===== src/rtl/muldiv_unit_if.sv =====
// EX-stage bus between the pipeline and the multiply/divide unit.
// master = pipeline/hazard side, slave = muldiv_unit.
interface muldiv_unit_if #(
  parameter int unsigned WIDTH = 32
);
  logic             ex_valid;
  logic [3:0]       alu_contr;
  logic [WIDTH-1:0] src_a;
  logic [WIDTH-1:0] src_b;
  logic [WIDTH-1:0] hilo_out;
  logic [WIDTH-1:0] hi;
  logic [WIDTH-1:0] lo;
  logic             busy;
  logic             stall;
  logic             done;
  logic             div_zero;

  modport master (
    output ex_valid, alu_contr, src_a, src_b,
    input  hilo_out, hi, lo, busy, stall, done, div_zero
  );

  modport slave (
    input  ex_valid, alu_contr, src_a, src_b,
    output hilo_out, hi, lo, busy, stall, done, div_zero
  );
endinterface


===== src/rtl/muldiv_unit.sv =====
// Iterative signed multiply/divide unit with architectural HI/LO registers.
// Shift-add multiply and restoring divide on magnitudes, sign fixed in a final cycle.
module muldiv_unit #(
  parameter int unsigned WIDTH = 32,
  parameter int unsigned CNT_W = 5
) (
  input  logic          clk,
  input  logic          rst_n,
  muldiv_unit_if.slave  bus
);

  localparam logic [3:0] OP_MULT = 4'b1000;
  localparam logic [3:0] OP_DIV  = 4'b1001;
  localparam logic [3:0] OP_MFHI = 4'b0011;
  localparam logic [3:0] OP_MFLO = 4'b0100;
  localparam int unsigned PW     = 2 * WIDTH;

  typedef enum logic [1:0] {S_IDLE, S_RUN, S_FIN} state_e;

  state_e state_q, state_d;

  logic             accept_c, step_c, fin_c, start_c, last_c;
  logic [CNT_W-1:0] cnt_q;
  logic [WIDTH-1:0] acc_q, mq_q, opd_q, orig_a_q;
  logic             is_div_q, neg_res_q, neg_rem_q, bzero_q;
  logic [WIDTH-1:0] hi_q, lo_q;
  logic             busy_q, done_q, dz_q;

  function automatic logic [WIDTH-1:0] abs_f(input logic [WIDTH-1:0] x);
    return x[WIDTH-1] ? -x : x;
  endfunction

  assign start_c = bus.ex_valid &
                   ((bus.alu_contr == OP_MULT) || (bus.alu_contr == OP_DIV));
  assign last_c  = (cnt_q == CNT_W'(WIDTH - 1));

  // State register
  always_ff @(posedge clk or negedge rst_n) begin
    if (!rst_n) state_q <= S_IDLE;
    else        state_q <= state_d;
  end

  // Next-state logic
  always_comb begin
    state_d = state_q;
    case (state_q)
      S_IDLE:  if (start_c) state_d = S_RUN;
      S_RUN:   if (last_c)  state_d = S_FIN;
      S_FIN:   state_d = S_IDLE;
      default: state_d = S_IDLE;
    endcase
  end

  // FSM control strobes
  always_comb begin
    accept_c = 1'b0;
    step_c   = 1'b0;
    fin_c    = 1'b0;
    case (state_q)
      S_IDLE:  accept_c = start_c;
      S_RUN:   step_c   = 1'b1;
      S_FIN:   fin_c    = 1'b1;
      default: ;
    endcase
  end

  // One iteration of shift-add multiply or restoring divide
  logic [WIDTH:0]   add_sum_c, rem_sh_c, trial_c;
  logic [WIDTH-1:0] acc_step_c, mq_step_c;

  always_comb begin
    add_sum_c = {1'b0, acc_q} + (mq_q[0] ? {1'b0, opd_q} : '0);
    rem_sh_c  = {acc_q, mq_q[WIDTH-1]};
    trial_c   = rem_sh_c - {1'b0, opd_q};
    if (!is_div_q) begin
      acc_step_c = add_sum_c[WIDTH:1];
      mq_step_c  = {add_sum_c[0], mq_q[WIDTH-1:1]};
    end else if (!trial_c[WIDTH]) begin
      acc_step_c = trial_c[WIDTH-1:0];
      mq_step_c  = {mq_q[WIDTH-2:0], 1'b1};
    end else begin
      acc_step_c = rem_sh_c[WIDTH-1:0];
      mq_step_c  = {mq_q[WIDTH-2:0], 1'b0};
    end
  end

  // Sign correction of the magnitude results
  logic [PW-1:0]    prod_c;
  logic [WIDTH-1:0] hi_fin_c, lo_fin_c;

  always_comb begin
    prod_c = neg_res_q ? -{acc_q, mq_q} : {acc_q, mq_q};
    if (!is_div_q) begin
      hi_fin_c = prod_c[PW-1:WIDTH];
      lo_fin_c = prod_c[WIDTH-1:0];
    end else if (bzero_q) begin
      hi_fin_c = orig_a_q;
      lo_fin_c = '1;
    end else begin
      hi_fin_c = neg_rem_q ? -acc_q : acc_q;
      lo_fin_c = neg_res_q ? -mq_q : mq_q;
    end
  end

  // Datapath and operand latches
  always_ff @(posedge clk or negedge rst_n) begin
    if (!rst_n) begin
      cnt_q     <= '0;
      acc_q     <= '0;
      mq_q      <= '0;
      opd_q     <= '0;
      orig_a_q  <= '0;
      is_div_q  <= 1'b0;
      neg_res_q <= 1'b0;
      neg_rem_q <= 1'b0;
      bzero_q   <= 1'b0;
    end else if (accept_c) begin
      is_div_q  <= (bus.alu_contr == OP_DIV);
      cnt_q     <= '0;
      acc_q     <= '0;
      orig_a_q  <= bus.src_a;
      neg_res_q <= bus.src_a[WIDTH-1] ^ bus.src_b[WIDTH-1];
      neg_rem_q <= bus.src_a[WIDTH-1];
      bzero_q   <= (bus.src_b == '0);
      // Multiplier/dividend sit in the low half; the other operand stays put
      if (bus.alu_contr == OP_DIV) begin
        mq_q  <= abs_f(bus.src_a);
        opd_q <= abs_f(bus.src_b);
      end else begin
        mq_q  <= abs_f(bus.src_b);
        opd_q <= abs_f(bus.src_a);
      end
    end else if (step_c) begin
      cnt_q <= cnt_q + CNT_W'(1);
      acc_q <= acc_step_c;
      mq_q  <= mq_step_c;
    end
  end

  // Architectural HI/LO and status
  always_ff @(posedge clk or negedge rst_n) begin
    if (!rst_n) begin
      hi_q   <= '0;
      lo_q   <= '0;
      busy_q <= 1'b0;
      done_q <= 1'b0;
      dz_q   <= 1'b0;
    end else begin
      done_q <= fin_c;
      dz_q   <= fin_c & is_div_q & bzero_q;
      if (accept_c)   busy_q <= 1'b1;
      else if (fin_c) busy_q <= 1'b0;
      if (fin_c) begin
        hi_q <= hi_fin_c;
        lo_q <= lo_fin_c;
      end
    end
  end

  // mfhi/mflo read port and hazard request
  always_comb begin
    bus.hilo_out = '0;
    case (bus.alu_contr)
      OP_MFHI: bus.hilo_out = hi_q;
      OP_MFLO: bus.hilo_out = lo_q;
      default: ;
    endcase
  end

  assign bus.stall = busy_q & bus.ex_valid &
                     ((bus.alu_contr == OP_MULT) || (bus.alu_contr == OP_DIV) ||
                      (bus.alu_contr == OP_MFHI) || (bus.alu_contr == OP_MFLO));

  assign bus.hi       = hi_q;
  assign bus.lo       = lo_q;
  assign bus.busy     = busy_q;
  assign bus.done     = done_q;
  assign bus.div_zero = dz_q;

endmodule

===== src/flat_wrapper.sv =====
// flat-port wrapper written by rule: the top's interface ports become plain ports
module muldiv_unit_flat 
#(
  parameter int unsigned WIDTH = 32,
  parameter int unsigned CNT_W = 5
)
  (clk, rst_n, bus_ex_valid, bus_alu_contr, bus_src_a, bus_src_b, bus_hilo_out, bus_hi, bus_lo, bus_busy, bus_stall, bus_done, bus_div_zero);
  muldiv_unit_if #(.WIDTH(WIDTH)) bus_i ();
  input  logic clk;
  input  logic rst_n;
  input wire logic [$bits(bus_i.ex_valid)-1:0] bus_ex_valid;
  input wire logic [$bits(bus_i.alu_contr)-1:0] bus_alu_contr;
  input wire logic [$bits(bus_i.src_a)-1:0] bus_src_a;
  input wire logic [$bits(bus_i.src_b)-1:0] bus_src_b;
  output wire logic [$bits(bus_i.hilo_out)-1:0] bus_hilo_out;
  output wire logic [$bits(bus_i.hi)-1:0] bus_hi;
  output wire logic [$bits(bus_i.lo)-1:0] bus_lo;
  output wire logic [$bits(bus_i.busy)-1:0] bus_busy;
  output wire logic [$bits(bus_i.stall)-1:0] bus_stall;
  output wire logic [$bits(bus_i.done)-1:0] bus_done;
  output wire logic [$bits(bus_i.div_zero)-1:0] bus_div_zero;
  assign bus_i.ex_valid = bus_ex_valid;
  assign bus_i.alu_contr = bus_alu_contr;
  assign bus_i.src_a = bus_src_a;
  assign bus_i.src_b = bus_src_b;
  assign bus_hilo_out = bus_i.hilo_out;
  assign bus_hi = bus_i.hi;
  assign bus_lo = bus_i.lo;
  assign bus_busy = bus_i.busy;
  assign bus_stall = bus_i.stall;
  assign bus_done = bus_i.done;
  assign bus_div_zero = bus_i.div_zero;
  muldiv_unit #(.WIDTH(WIDTH), .CNT_W(CNT_W)) u_core (.clk(clk), .rst_n(rst_n), .bus(bus_i));
endmodule

===== config.mk =====
export PLATFORM = asap7
export DESIGN_NAME = muldiv_unit_flat
export DESIGN_NICKNAME = d
export VERILOG_FILES = /design/src/rtl/muldiv_unit_if.sv /design/src/rtl/muldiv_unit.sv /design/src/flat_wrapper.sv
export SDC_FILE = /design/constraint.sdc
export NUM_CORES = 1
export LEC_CHECK = 0
export ABC_AREA = 1
export BUFFER_PORTS_ARGS = -buffer_cell BUFx2_ASAP7_75t_R
export CORE_ASPECT_RATIO = 1.25
export CORE_MARGIN = 0.5
export CORE_UTILIZATION = 45
export CORNER = TC
export DETAILED_ROUTE_END_ITERATION = 8
export PLACE_DENSITY = 0.62
export SYNTH_ARGS = -nofsm -noshare
export SYNTH_HDL_FRONTEND = slang
export SYNTH_SLANG_ARGS = --single-unit

===== constraint.sdc =====
# times in ps, capacitances in fF
create_clock -name clk -period 1042 [get_ports clk]
set_input_delay 52.1 -clock clk [delete_from_list [all_inputs] [get_ports clk]]
set_output_delay 52.1 -clock clk [all_outputs]
set_load 10 [all_outputs]

# Yosys cells after proc, flatten, opt, wreduce, memory -nomap -nowiden
# Index checks and enable logic that the tools add are counted.
# totals
ff_bits	206
in_bits	71
wordCells	77
# classes
add_sub_neg	8
n_eq_ne	9
n_mux	31
bitwise_logic	6
reduce_logical	8
# ops
operator	n
$mux 32	18
$neg 32->32	4
$mux 64	1
$neg 64->64	1
$pmux 32 s2	1
$add 32x33->33	1
$sub 33x32->33	1
$logic_not 32->1	1
$mux 5	2
$eq 4x4->1 const B	2
$mux 1	6
$add 5x1->5 const B	1
$and 1x1->1	5
$eq 5x5->1 const B	1
$eq 4x2->1 const B	1
$eq 4x3->1 const B	1
$mux 2	2
$ne 2x1->1 const B	2
$pmux 2 s2	1
$reduce_bool 2->1	2
$logic_or 1x1->1	3
$eq 2x1->1 const B	1
$eq 2x2->1 const B	1
$logic_not 2->1	1
2 further kinds	2

# Depth between registers and ports, before layout
# Gate-level depths: netlist of run 1.
# depth
depth_word	5
mapped_depth	17

# Least setup slack after synthesis of run 1
# No wires, ideal clock.
# synth_timing
path_kind	reg-to-reg
startpoint	register u_core.mq_q[31]
endpoint	register u_core.acc_q[30]
setup_ps	21.4
arrival_ps	417.3
path_slack_ps	603.3
stages_incl_launch_ff	18
path_buffers	2
period_less_slack_ps	438.7
cell_sequence	DFFASRHQNx1 -> BUFx2 -> INVx1 -> NOR2x1 -> FAx1 -> INVx1 -> NOR2x1 -> OAI21x1 -> OAI21x1 -> NAND2x1 -> AOI21x1 -> OAI21x1 -> NAND2x2 -> BUFx6f -> NAND2x2 -> AOI21x1 -> OAI21x1 -> NAND2x2
# synth_via
elab_chain_len	5
# synth_lines
item	line	source
start: declaration	muldiv_unit.sv:24	logic [WIDTH-1:0] acc_q, mq_q, opd_q, orig_a_q;
start signal: assignment	muldiv_unit.sv:127	mq_q <= abs_f(bus.src_a);
start signal: assignment	muldiv_unit.sv:130	mq_q <= abs_f(bus.src_b);
start signal: assignment	muldiv_unit.sv:136	mq_q <= mq_step_c;
$sub 33x32->33	muldiv_unit.sv:74	trial_c = rem_sh_c - {1'b0, opd_q};
$mux 32	muldiv_unit.sv:78	end else if (!trial_c[WIDTH]) begin
$mux 32	muldiv_unit.sv:75	if (!is_div_q) begin
$mux 32	muldiv_unit.sv:133	end else if (step_c) begin
$mux 32	muldiv_unit.sv:117	end else if (accept_c) begin
end signal: assignment	muldiv_unit.sv:135	acc_q <= acc_step_c;
end: declaration	muldiv_unit.sv:24	
# Every way passes these cells. The select of a mux whose other input is x is not followed.
# A chain may end at the register's enable or synchronous reset.

# Final worst setup path of run 1
# layout_timing
startpoint	register u_core.mq_q[31]
endpoint	register u_core.acc_q[29]
# The elaborated chain is that of the path after synthesis.

==> metrics, run 1 <==
share of layout cells above drive strength 1=20.7%; post_cts resized=0; area occupied by multi-input gates=242 µm²; aggregate global routing overflow=0; Critical Path Source=u_core.mq_q[31]; FILL cells=4166; DP Area=368 µm²; # Max-Cap Violations=0; DIE WIDTH=26.0 µm; PwrDens=6700 nW/µm²; CTS Buf Count=14; Peak VDD IR=2.68 mV; worst r2r src=u_core.mq_q[31]; Synth Cell Area=352 µm²; pin count of the biggest net entering global routing=86; cts hold-fix bufs=33; Worst Hold Launch=bus_src_b[16]; design area=376 µm²; slowest stage delay, CP=99 ps; Worst Hold Class=input pin to flop; number of sinks on the clock net=205; Final Hold Vio Count=0; Initial DRT Pass Iterations=4; DR DRC count=0; total area of sequential cells=77.7 µm²; cell count after synthesis=2987; clk slew on worst S/H paths=20 ps; asr flop ratio synth=100%; Setup crit start kind=flop; Total Routing Usage GR=14.3%; area share of the largest cell type after synthesis=22.1%; fin crit period=610 ps; FMAX=1640 MHz; critical path buffer and inverter count=3; top_reg_cell synth=DFFASRHQNx1; Fin Clk Skew=8.24 ps; Setup WS pre-CTS=447 ps; number of global-route vias before repair=25052; top cells by area, synth=DFFASRHQNx1 (22%), NOR2x1 (10%), AOI21x1 (8.6%); critical path endpoint category=flop; CP cell instances=INVx1, NOR2x1, FAx1, INVx1, NOR2x1, OAI21x1, OAI21x1, NAND2x1, AOI21x1, OAI21x1, NAND2x2, BUFx3, NAND2x1, AOI21x1, OAI21x1, NAND2x1; first-pass GRT wire length=14.8 mm; Ys Warns=1; final setup TNS=0 ps; RePlAce Congestion=0.665; Final Slew Violations=0; remaining antenna violation count=0; CTS H-tree lvls=1; I/O Pins=171; wl on M2=3.57 mm; Post-CTS Setup Bufs=0; via count=27945; Final period util=58.6%; die area=839 µm²; Crit path max-delay family=buffers and inverters; final std cells w/o fill=3505; setup ws final=432 ps; net count reported at finish=3341; Cell variety after synth=46; Syn Area/Cell=0.118 µm²; overall routed net length=10.2 mm; CTS tree=done; WL/cell=2.90 µm; Area Overhead vs Synth=6.82%; Seq/Total Area, Yosys=22.1%; Via density=7.97; M3 wire length=5.42 mm; Max Fanout on Critical Path=35; Rows=115; Clock Tree Root=BUFx8; Slew HR=13.6%; CP required=1106 ps; placed insts=3449; cell mode on critical path=OAI21x1; Setup CP Type=flop to flop; drt initial violations=501; Leakage=263 nW; port bufs=170; Post-synth top cells=NOR2x1 (412), INVx1 (372), NAND2x1 (345), AOI21x1 (259), OAI21x1 (226); worst path arrival time=674 ps; RSZ-0062 raised after global routing=false; Yosys top cell by area=DFFASRHQNx1; Clk Latency, worst-skew pair=86 ps; final setup fails=0; Detailed Place HPWL=8.25 mm; status=finished clean; clock tree buffer depth=3; Slew @ Worst Pin=276 ps; die span in y=32.3 µm; Starting Density=45.4%; core area=775 µm²; Slowest cell on crit path=DFFASRHQNx1; n_diodes=0; top-count cell post-synth=NOR2x1; routed wl M4=797 µm; #FFs+latches synth=205
state kept, by name, summed over array words and instances, names as in the netlist:
name and cells:
u_core.acc_q 32, u_core.bus.hi 32, u_core.bus.lo 32, u_core.mq_q 32
u_core.opd_q 32, u_core.orig_a_q 31, u_core.cnt_q 5, u_core.state_q 2
u_core.bus.busy 1, u_core.bus.div_zero 1, u_core.bus.done 1, u_core.bzero_q 1
u_core.is_div_q 1, u_core.neg_rem_q 1, u_core.neg_res_q 1
final timing paths:
kind / slack, ps / end / depth (start not counted)
max: 432 / u_core.acc_q[29] / 16
min: 3 / u_core.opd_q[16] / 3
max reg2reg: 432 / u_core.acc_q[29] / 16
min reg2reg: 57 / u_core.orig_a_q[0] / 1
max in group asynchronous: 816 / u_core.orig_a_q[22] / 4
min in group asynchronous: 12 / u_core.cnt_q[1] / 3
per-layer routing:
layer  GRT usage [%]  vias up  share of wire, %
M4              1.61      261               7.8
M2              31.9    15705                35
M6                 0        4                 0
M1                 -    10124                 -
M3              32.0     1847                53
M7            0.0995        -             0.069
M5              3.31        4               3.6
logic make-up after synthesis:
family | synth area share [%]
simple gates | 28.6
compound gates | 30.4
buf+inv | 9.04
xor+xnor | 9.81
flops | 22.1
fa+ha+maj | 0.116
other cells | 0.0124
layout by cell type (no fill, tap or decap), types with 75 or more instances in the layout:
master / Yosys / final
XOR2x2: 172 / 172
NAND2x1: 345 / 345
AO21x1: 202 / 202
DFFASRHQNx1: 205 / 205
AND2x2: 90 / 90
INVx1: 372 / 368
OA21x2: 75 / 75
TIEHIx1: 1 / 205
OAI21x1: 226 / 226
AOI21x1: 259 / 259
BUFx2: 108 / 202
NOR2x1: 412 / 412
worst min-delay path, stage by stage:
cell and delay (ps):
BUFx2 16, XOR2x2 25, OAI21x1 10
where the power goes:
| group | switching (mW) | internal, mW |
|---|---|---|
| Sequential | 0.176 | 0.314 |
| Clock | 0.0927 | 0.103 |
| Combinational | 1.10 | 0.726 |
stage by stage:
| step | total power, mW | util [%] | hold slack, ps |
|---|---|---|---|
| detailed placement | 2.30 | 47.5 | 57.2 |
| finish | 2.52 | 48.5 | 2.68 |
| floorplan | 2.10 | - | 30.9 |
| global placement | 2.28 | 47.5 | 56.2 |
| global route | 2.59 | 48.5 | 0.476 |
| CTS | 2.49 | 48.5 | 0.804 |
cell type report:
cell class                 count  area share, %
clock inverter                 5          0.151
tie                          205           2.39
multi-input combinational   2223           64.5
timing repair buffer         225           4.51
tap                          230           1.79
sequential                   205           20.7
inverter                     394           4.71
clock buffer                  18           1.31
(Power assumes the default switching activity.)
==> run 2, diff against run 1 <==
--- a/config.mk
+++ b/config.mk
@@ -12,7 +12,7 @@
 export CORE_UTILIZATION = 45
 export CORNER = TC
 export DETAILED_ROUTE_END_ITERATION = 8
-export PLACE_DENSITY = 0.62
+export PLACE_DENSITY = 0.64
 export SYNTH_ARGS = -nofsm -noshare
 export SYNTH_HDL_FRONTEND = slang
 export SYNTH_SLANG_ARGS = --single-unit
==> constraint.sdc (replaced) <==
# times in ps, capacitances in fF
create_clock -name clk -period 500 [get_ports clk]
set_input_delay 25 -clock clk [delete_from_list [all_inputs] [get_ports clk]]
set_output_delay 25 -clock clk [all_outputs]
set_load 10 [all_outputs]
==> run 2 against run 1 <==
Against the previous run: non-clock buffer count rose by 166; largest power group unchanged; first-iteration DRC count up 4.2%; total power up 110%.
==> metrics, run 2 (synthesis gave the netlist of run 1 again) <==
Setup crit start kind=flop; Reg2Reg Depth=15; wl on M2=3.48 mm; total power=5.36 mW; WL/cell=2.82 µm; Final period util=91.3%; DR DRC count=0; critical path buffer and inverter count=4; Final Slew Violations=0; status=finished clean; Detailed Place HPWL=8.57 mm; reg2reg setup slack=43 ps; CTS tree=done; Area Overhead vs Synth=10.6%; Initial DRT Pass Iterations=4; DIE WIDTH=26.0 µm; worst r2r src=u_core.mq_q[0]; Clock Tree Root=BUFx8; FMAX=2190 MHz; n_diodes=0; slowest stage delay, CP=73 ps; Starting Density=45.4%; clk slew on worst S/H paths=24 ps; CTS H-tree lvls=1; Via density=7.86; number of sinks on the clock net=205; critical path endpoint category=flop; port bufs=170; Crit path max-delay family=simple AND/OR/NAND/NOR gates; I/O Pins=171; pin count of the biggest net entering global routing=79; Rows=115; share of layout cells above drive strength 1=24.5%; Peak VDD IR=4.51 mV; Clk Latency, worst-skew pair=87 ps; cell mode on critical path=NOR2x1; clock tree buffer depth=3; final std cells w/o fill=3670; design area=389 µm²; drt initial violations=522; Total Routing Usage GR=14.7%; CTS Buf Count=13; CP required=574 ps; Slowest cell on crit path=DFFASRHQNx1; CP cell instances=BUFx6f, BUFx6f, NOR2x1, XOR2x2, INVx1, NOR2x1, NAND2x1, NOR2x1, AND2x2, INVx1, NOR2x1, OAI21x1, AOI21x1, AOI21x1, OAI21x1; Slew @ Worst Pin=257 ps; routed wl M4=916 µm; Max Fanout on Critical Path=14; worst path arrival time=531 ps; final setup fails=0; Leakage=278 nW; die span in y=32.3 µm; final setup TNS=0 ps; fin crit period=457 ps; core area=775 µm²; Worst Hold Class=input pin to flop; Fin Clk Skew=8.96 ps; Setup CP Type=flop to flop; Util after Layout=50.2%; Post-CTS Setup Bufs=0; via count=28843; r2r endpoint=u_core.acc_q[27]; first-pass GRT wire length=15.2 mm; post_cts resized=0; cts hold-fix bufs=117; net count reported at finish=3506; Hold Path End=u_core.opd_q[23]; RePlAce Congestion=0.669; die area=839 µm²; DP Area=375 µm²; Worst Hold Launch=bus_src_b[23]; most common cell after layout, fill and taps aside=NOR2x1; Hold Path Stages=5; aggregate global routing overflow=0; # Max-Cap Violations=0; number of global-route vias before repair=26207; placed insts=3531; PwrDens=13800 nW/µm²; Slew HR=19.6%; M3 wire length=5.53 mm; commonest non-fill, non-tap cells in the layout=NOR2x1 (412), INVx1 (368), NAND2x1 (345); remaining antenna violation count=0; RSZ-0062 raised after global routing=false; Final Hold Vio Count=0; overall routed net length=10.4 mm
run 2: tightest hold or removal path, delay by kind of cell:
family	cells	cell delay, ps
xor gates and xnor gates	1	32
buffers and inverters	2	29
AOI/OAI and AO/OA	2	20
run 2: power by group:
group | leakage [nW] | internal (mW) | switching, mW | total (mW)
combinational | 234 | 1.62 | 2.45 | 4.07
sequential | 36.6 | 0.654 | 0.253 | 0.907
clock | 7.59 | 0.198 | 0.187 | 0.385
total | 278 | 2.47 | 2.89 | 5.36
run 2: layout make-up:
class                   count  area [µm²]
repair buffers            391        30.6
fillers                  4048         386
clock inverters             3       0.350
flip-flops and latches    205        77.7
multi-input cells        2223         242
clock buffers              19        4.67
well taps                 230        6.71
tie cells                 205        8.97
inverters                 394        17.7
run 2: how the worst max path moves through the flow:
stage | cells after the start | start | end
after CTS | 15 | u_core.mq_q[0] | u_core.acc_q[27]
after floorplan | 17 | u_core.mq_q[31] | u_core.acc_q[30]
final | 15 | u_core.mq_q[0] | u_core.acc_q[27]
after detailed placement | 15 | u_core.mq_q[0] | u_core.acc_q[27]
after global placement | 16 | u_core.mq_q[31] | u_core.acc_q[29]
after global routing | 15 | u_core.mq_q[0] | u_core.acc_q[28]
run 2: through the flow:
stage          worst slack, ps  hold WS (ps)
2_1_floorplan             61.3          3.84
3_3_place_gp              53.7          40.4
3_5_place_dp              49.9          41.7
4_1_cts                   46.9       0.00831
5_1_grt                   30.1          1.84
6_report                  43.4          3.36
run 2: per-layer routing:
layer	global-route usage (%)	vias to the layer above	share of wire, %
M3	33.0	1950	53
M7	0.173	-	0.14
M4	2.01	267	8.8
M5	3.88	8	4.0
M6	0.00758	6	0.068
M1	-	10457	-
M2	31.8	16155	34
==> run 3, diff against run 2 <==
--- a/config.mk
+++ b/config.mk
@@ -11,6 +11,7 @@
 export CORE_MARGIN = 0.5
 export CORE_UTILIZATION = 45
 export CORNER = TC
+export CTS_BUF_LIST = BUFx2_ASAP7_75t_R BUFx4_ASAP7_75t_R BUFx8_ASAP7_75t_R
 export DETAILED_ROUTE_END_ITERATION = 8
 export PLACE_DENSITY = 0.64
 export SYNTH_ARGS = -nofsm -noshare
==> run 3 against run 2 <==
Against the previous run: register-to-register slack better by 3 ps; setup slack improved by 2.6 ps; non-clock buffer count grew 12; maximum frequency grew 0.58%; largest cell class unchanged; sequential power about the same; first-iteration DRC count down 11%; clock skew decreased by 3.4 ps; total power is 1.3% higher; via count grew 0.34%; utilization is 0.37 points higher; combinational power hardly changed.
==> metrics, run 3 (synthesis gave the netlist of run 1 again) <==
reg2reg setup slack=46 ps; aggregate global routing overflow=0; critical path endpoint category=flop; fin crit period=454 ps; Comb power frac=75.1%; remaining antenna violation count=0; Area Overhead vs Synth=11.4%; Slew @ Worst Pin=252 ps; sequential share of power=16.7%; internal power=2.53 mW; Fin Clk Skew=5.59 ps; number of sinks on the clock net=205; final std cells w/o fill=3708; die span in y=32.3 µm; core area=775 µm²; Initial DRT Pass Iterations=7; DIE WIDTH=26.0 µm; FMAX=2200 MHz; WL/cell=2.81 µm; DR DRC count=0; net switching power=2.90 mW; drt initial violations=467; via count=28940; CTS tree=done; Total Routing Usage GR=14.8%; Rows=115; CTS Buf Count=26; RePlAce Congestion=0.669; Leakage=281 nW; FILL cells=4064; clock tree buffer depth=3; Starting Density=45.4%; Clock Tree Root=BUFx8; Clk Latency, worst-skew pair=88 ps; first-pass GRT wire length=15.3 mm; Reg2Reg Depth=13; Max Fanout on Critical Path=14; Via density=7.80; status=finished clean; n_diodes=0; net count reported at finish=3531; Final Slew Violations=0; worst r2r src=u_core.mq_q[0]; RSZ-0062 raised after global routing=false; Hold Path End=u_core.opd_q[30]; Worst Hold Launch=bus_src_a[30]; clock share of power=8.2%; Hold Path Stages=6; switch share=53.4%; Fin Hold WS=5.74 ps; final setup fails=0; Slew HR=21.4%; final setup TNS=0 ps; worst path arrival time=518 ps; I/O Pins=171; Worst Hold Class=input pin to flop; most common cell after layout, fill and taps aside=NOR2x1; number of global-route vias before repair=26483; PwrDens=13900 nW/µm²; # Max-Cap Violations=0; CTS H-tree lvls=1; Detailed Place HPWL=8.57 mm; Final Hold Vio Count=0; Final period util=90.8%; Setup CP Type=flop to flop; clk slew on worst S/H paths=17 ps; share of layout cells above drive strength 1=25.3%; die area=839 µm²; Setup crit start kind=flop; commonest non-fill, non-tap cells in the layout=NOR2x1 (412), INVx1 (368), NAND2x1 (345); placed insts=3531; Post-CTS Setup Bufs=0; Peak VDD IR=4.50 mV; CP required=564 ps; pin count of the biggest net entering global routing=79; overall routed net length=10.4 mm; port bufs=170; r2r endpoint=u_core.acc_q[20]
-- run 3: changes by cell type in the layout (fill, tap and decap cells not counted), moves of 2 or more --
cell	previous run	this run
BUFx10	3	0
INVx3	5	10
INVx2	21	23
BUFx2	288	304
BUFx8	4	35
BUFx16f	10	0
-- run 3: per-layer routing --
metal / global-route usage [%] / wire length, µm / part of all wire, % / vias to the layer above
M6: 0.00758 / 6 / 0.057 / 8
M5: 4.16 / 442 / 4.2 / 10
M7: 0.259 / 21 / 0.20 / -
M1: - / - / - / 10518
M2: 31.8 / 3470 / 33 / 16174
M3: 33.2 / 5560 / 53 / 1955
M4: 2.05 / 939 / 9.0 / 275
-- run 3: what timing repair did --
item                                   4_1_cts  5_1_grt
hold buffers                               129        0
endpoints found under the hold margin      128        0
gates resized for setup                      0        0
-- run 3: final cells by class --
cell class	count	area [µm²]	area share (%)
tap	230	6.71	1.71
clock inverter	7	0.481	0.123
clock buffer	41	6.56	1.67
inverter	394	17.7	4.51
tie	205	8.97	2.29
multi-input combinational	2223	242	61.8
timing repair buffer	403	31.5	8.03
sequential	205	77.7	19.8
-- run 3: per-stage QoR --
stage	util, %	setup slack [ps]	total power [mW]	cell area [µm²]
after CTS	50.6	50.5	5.40	392
after global placement	48.4	53.7	4.88	375
after global routing	50.6	32.5	5.61	392
after floorplan	-	61.3	4.38	361
after detailed placement	48.4	49.9	4.91	375
final	50.6	46.0	5.43	392
-- run 3: worst max-delay path, stage by stage (launching register included) --
cell and delay [ps]:
DFFASRHQNx1 73, BUFx6f 35, BUFx3 35, NOR2x1 31, XOR2x2 47, NOR2x1 18
NAND2x1 26, INVx1 23, AOI21x1 22, AOI21x1 27, OR3x1 37, AOI21x1 18
AOI21x1 17, OAI21x1 15
-- run 3: power by group through the flow --
| stage | logic [mW] | clock network [mW] | registers (mW) |
|---|---|---|---|
| global route | 4.23 | 0.465 | 0.916 |
| global placement | 3.97 | 0 | 0.907 |
| finish | 4.08 | 0.446 | 0.908 |
| floorplan | 3.59 | 0 | 0.789 |
| detailed placement | 4.00 | 0 | 0.910 |
| CTS | 4.05 | 0.447 | 0.901 |
-- run 3: worst max path at each step --
stage,from,end,slack (ps),cells after the start
after global routing,u_core.mq_q[0],u_core.acc_q[28],33,15
after global placement,u_core.mq_q[31],u_core.acc_q[29],54,16
after CTS,u_core.mq_q[0],u_core.acc_q[27],50,15
after detailed placement,u_core.mq_q[0],u_core.acc_q[27],50,15
after floorplan,u_core.mq_q[31],u_core.acc_q[30],61,17
final,u_core.mq_q[0],u_core.acc_q[20],46,13
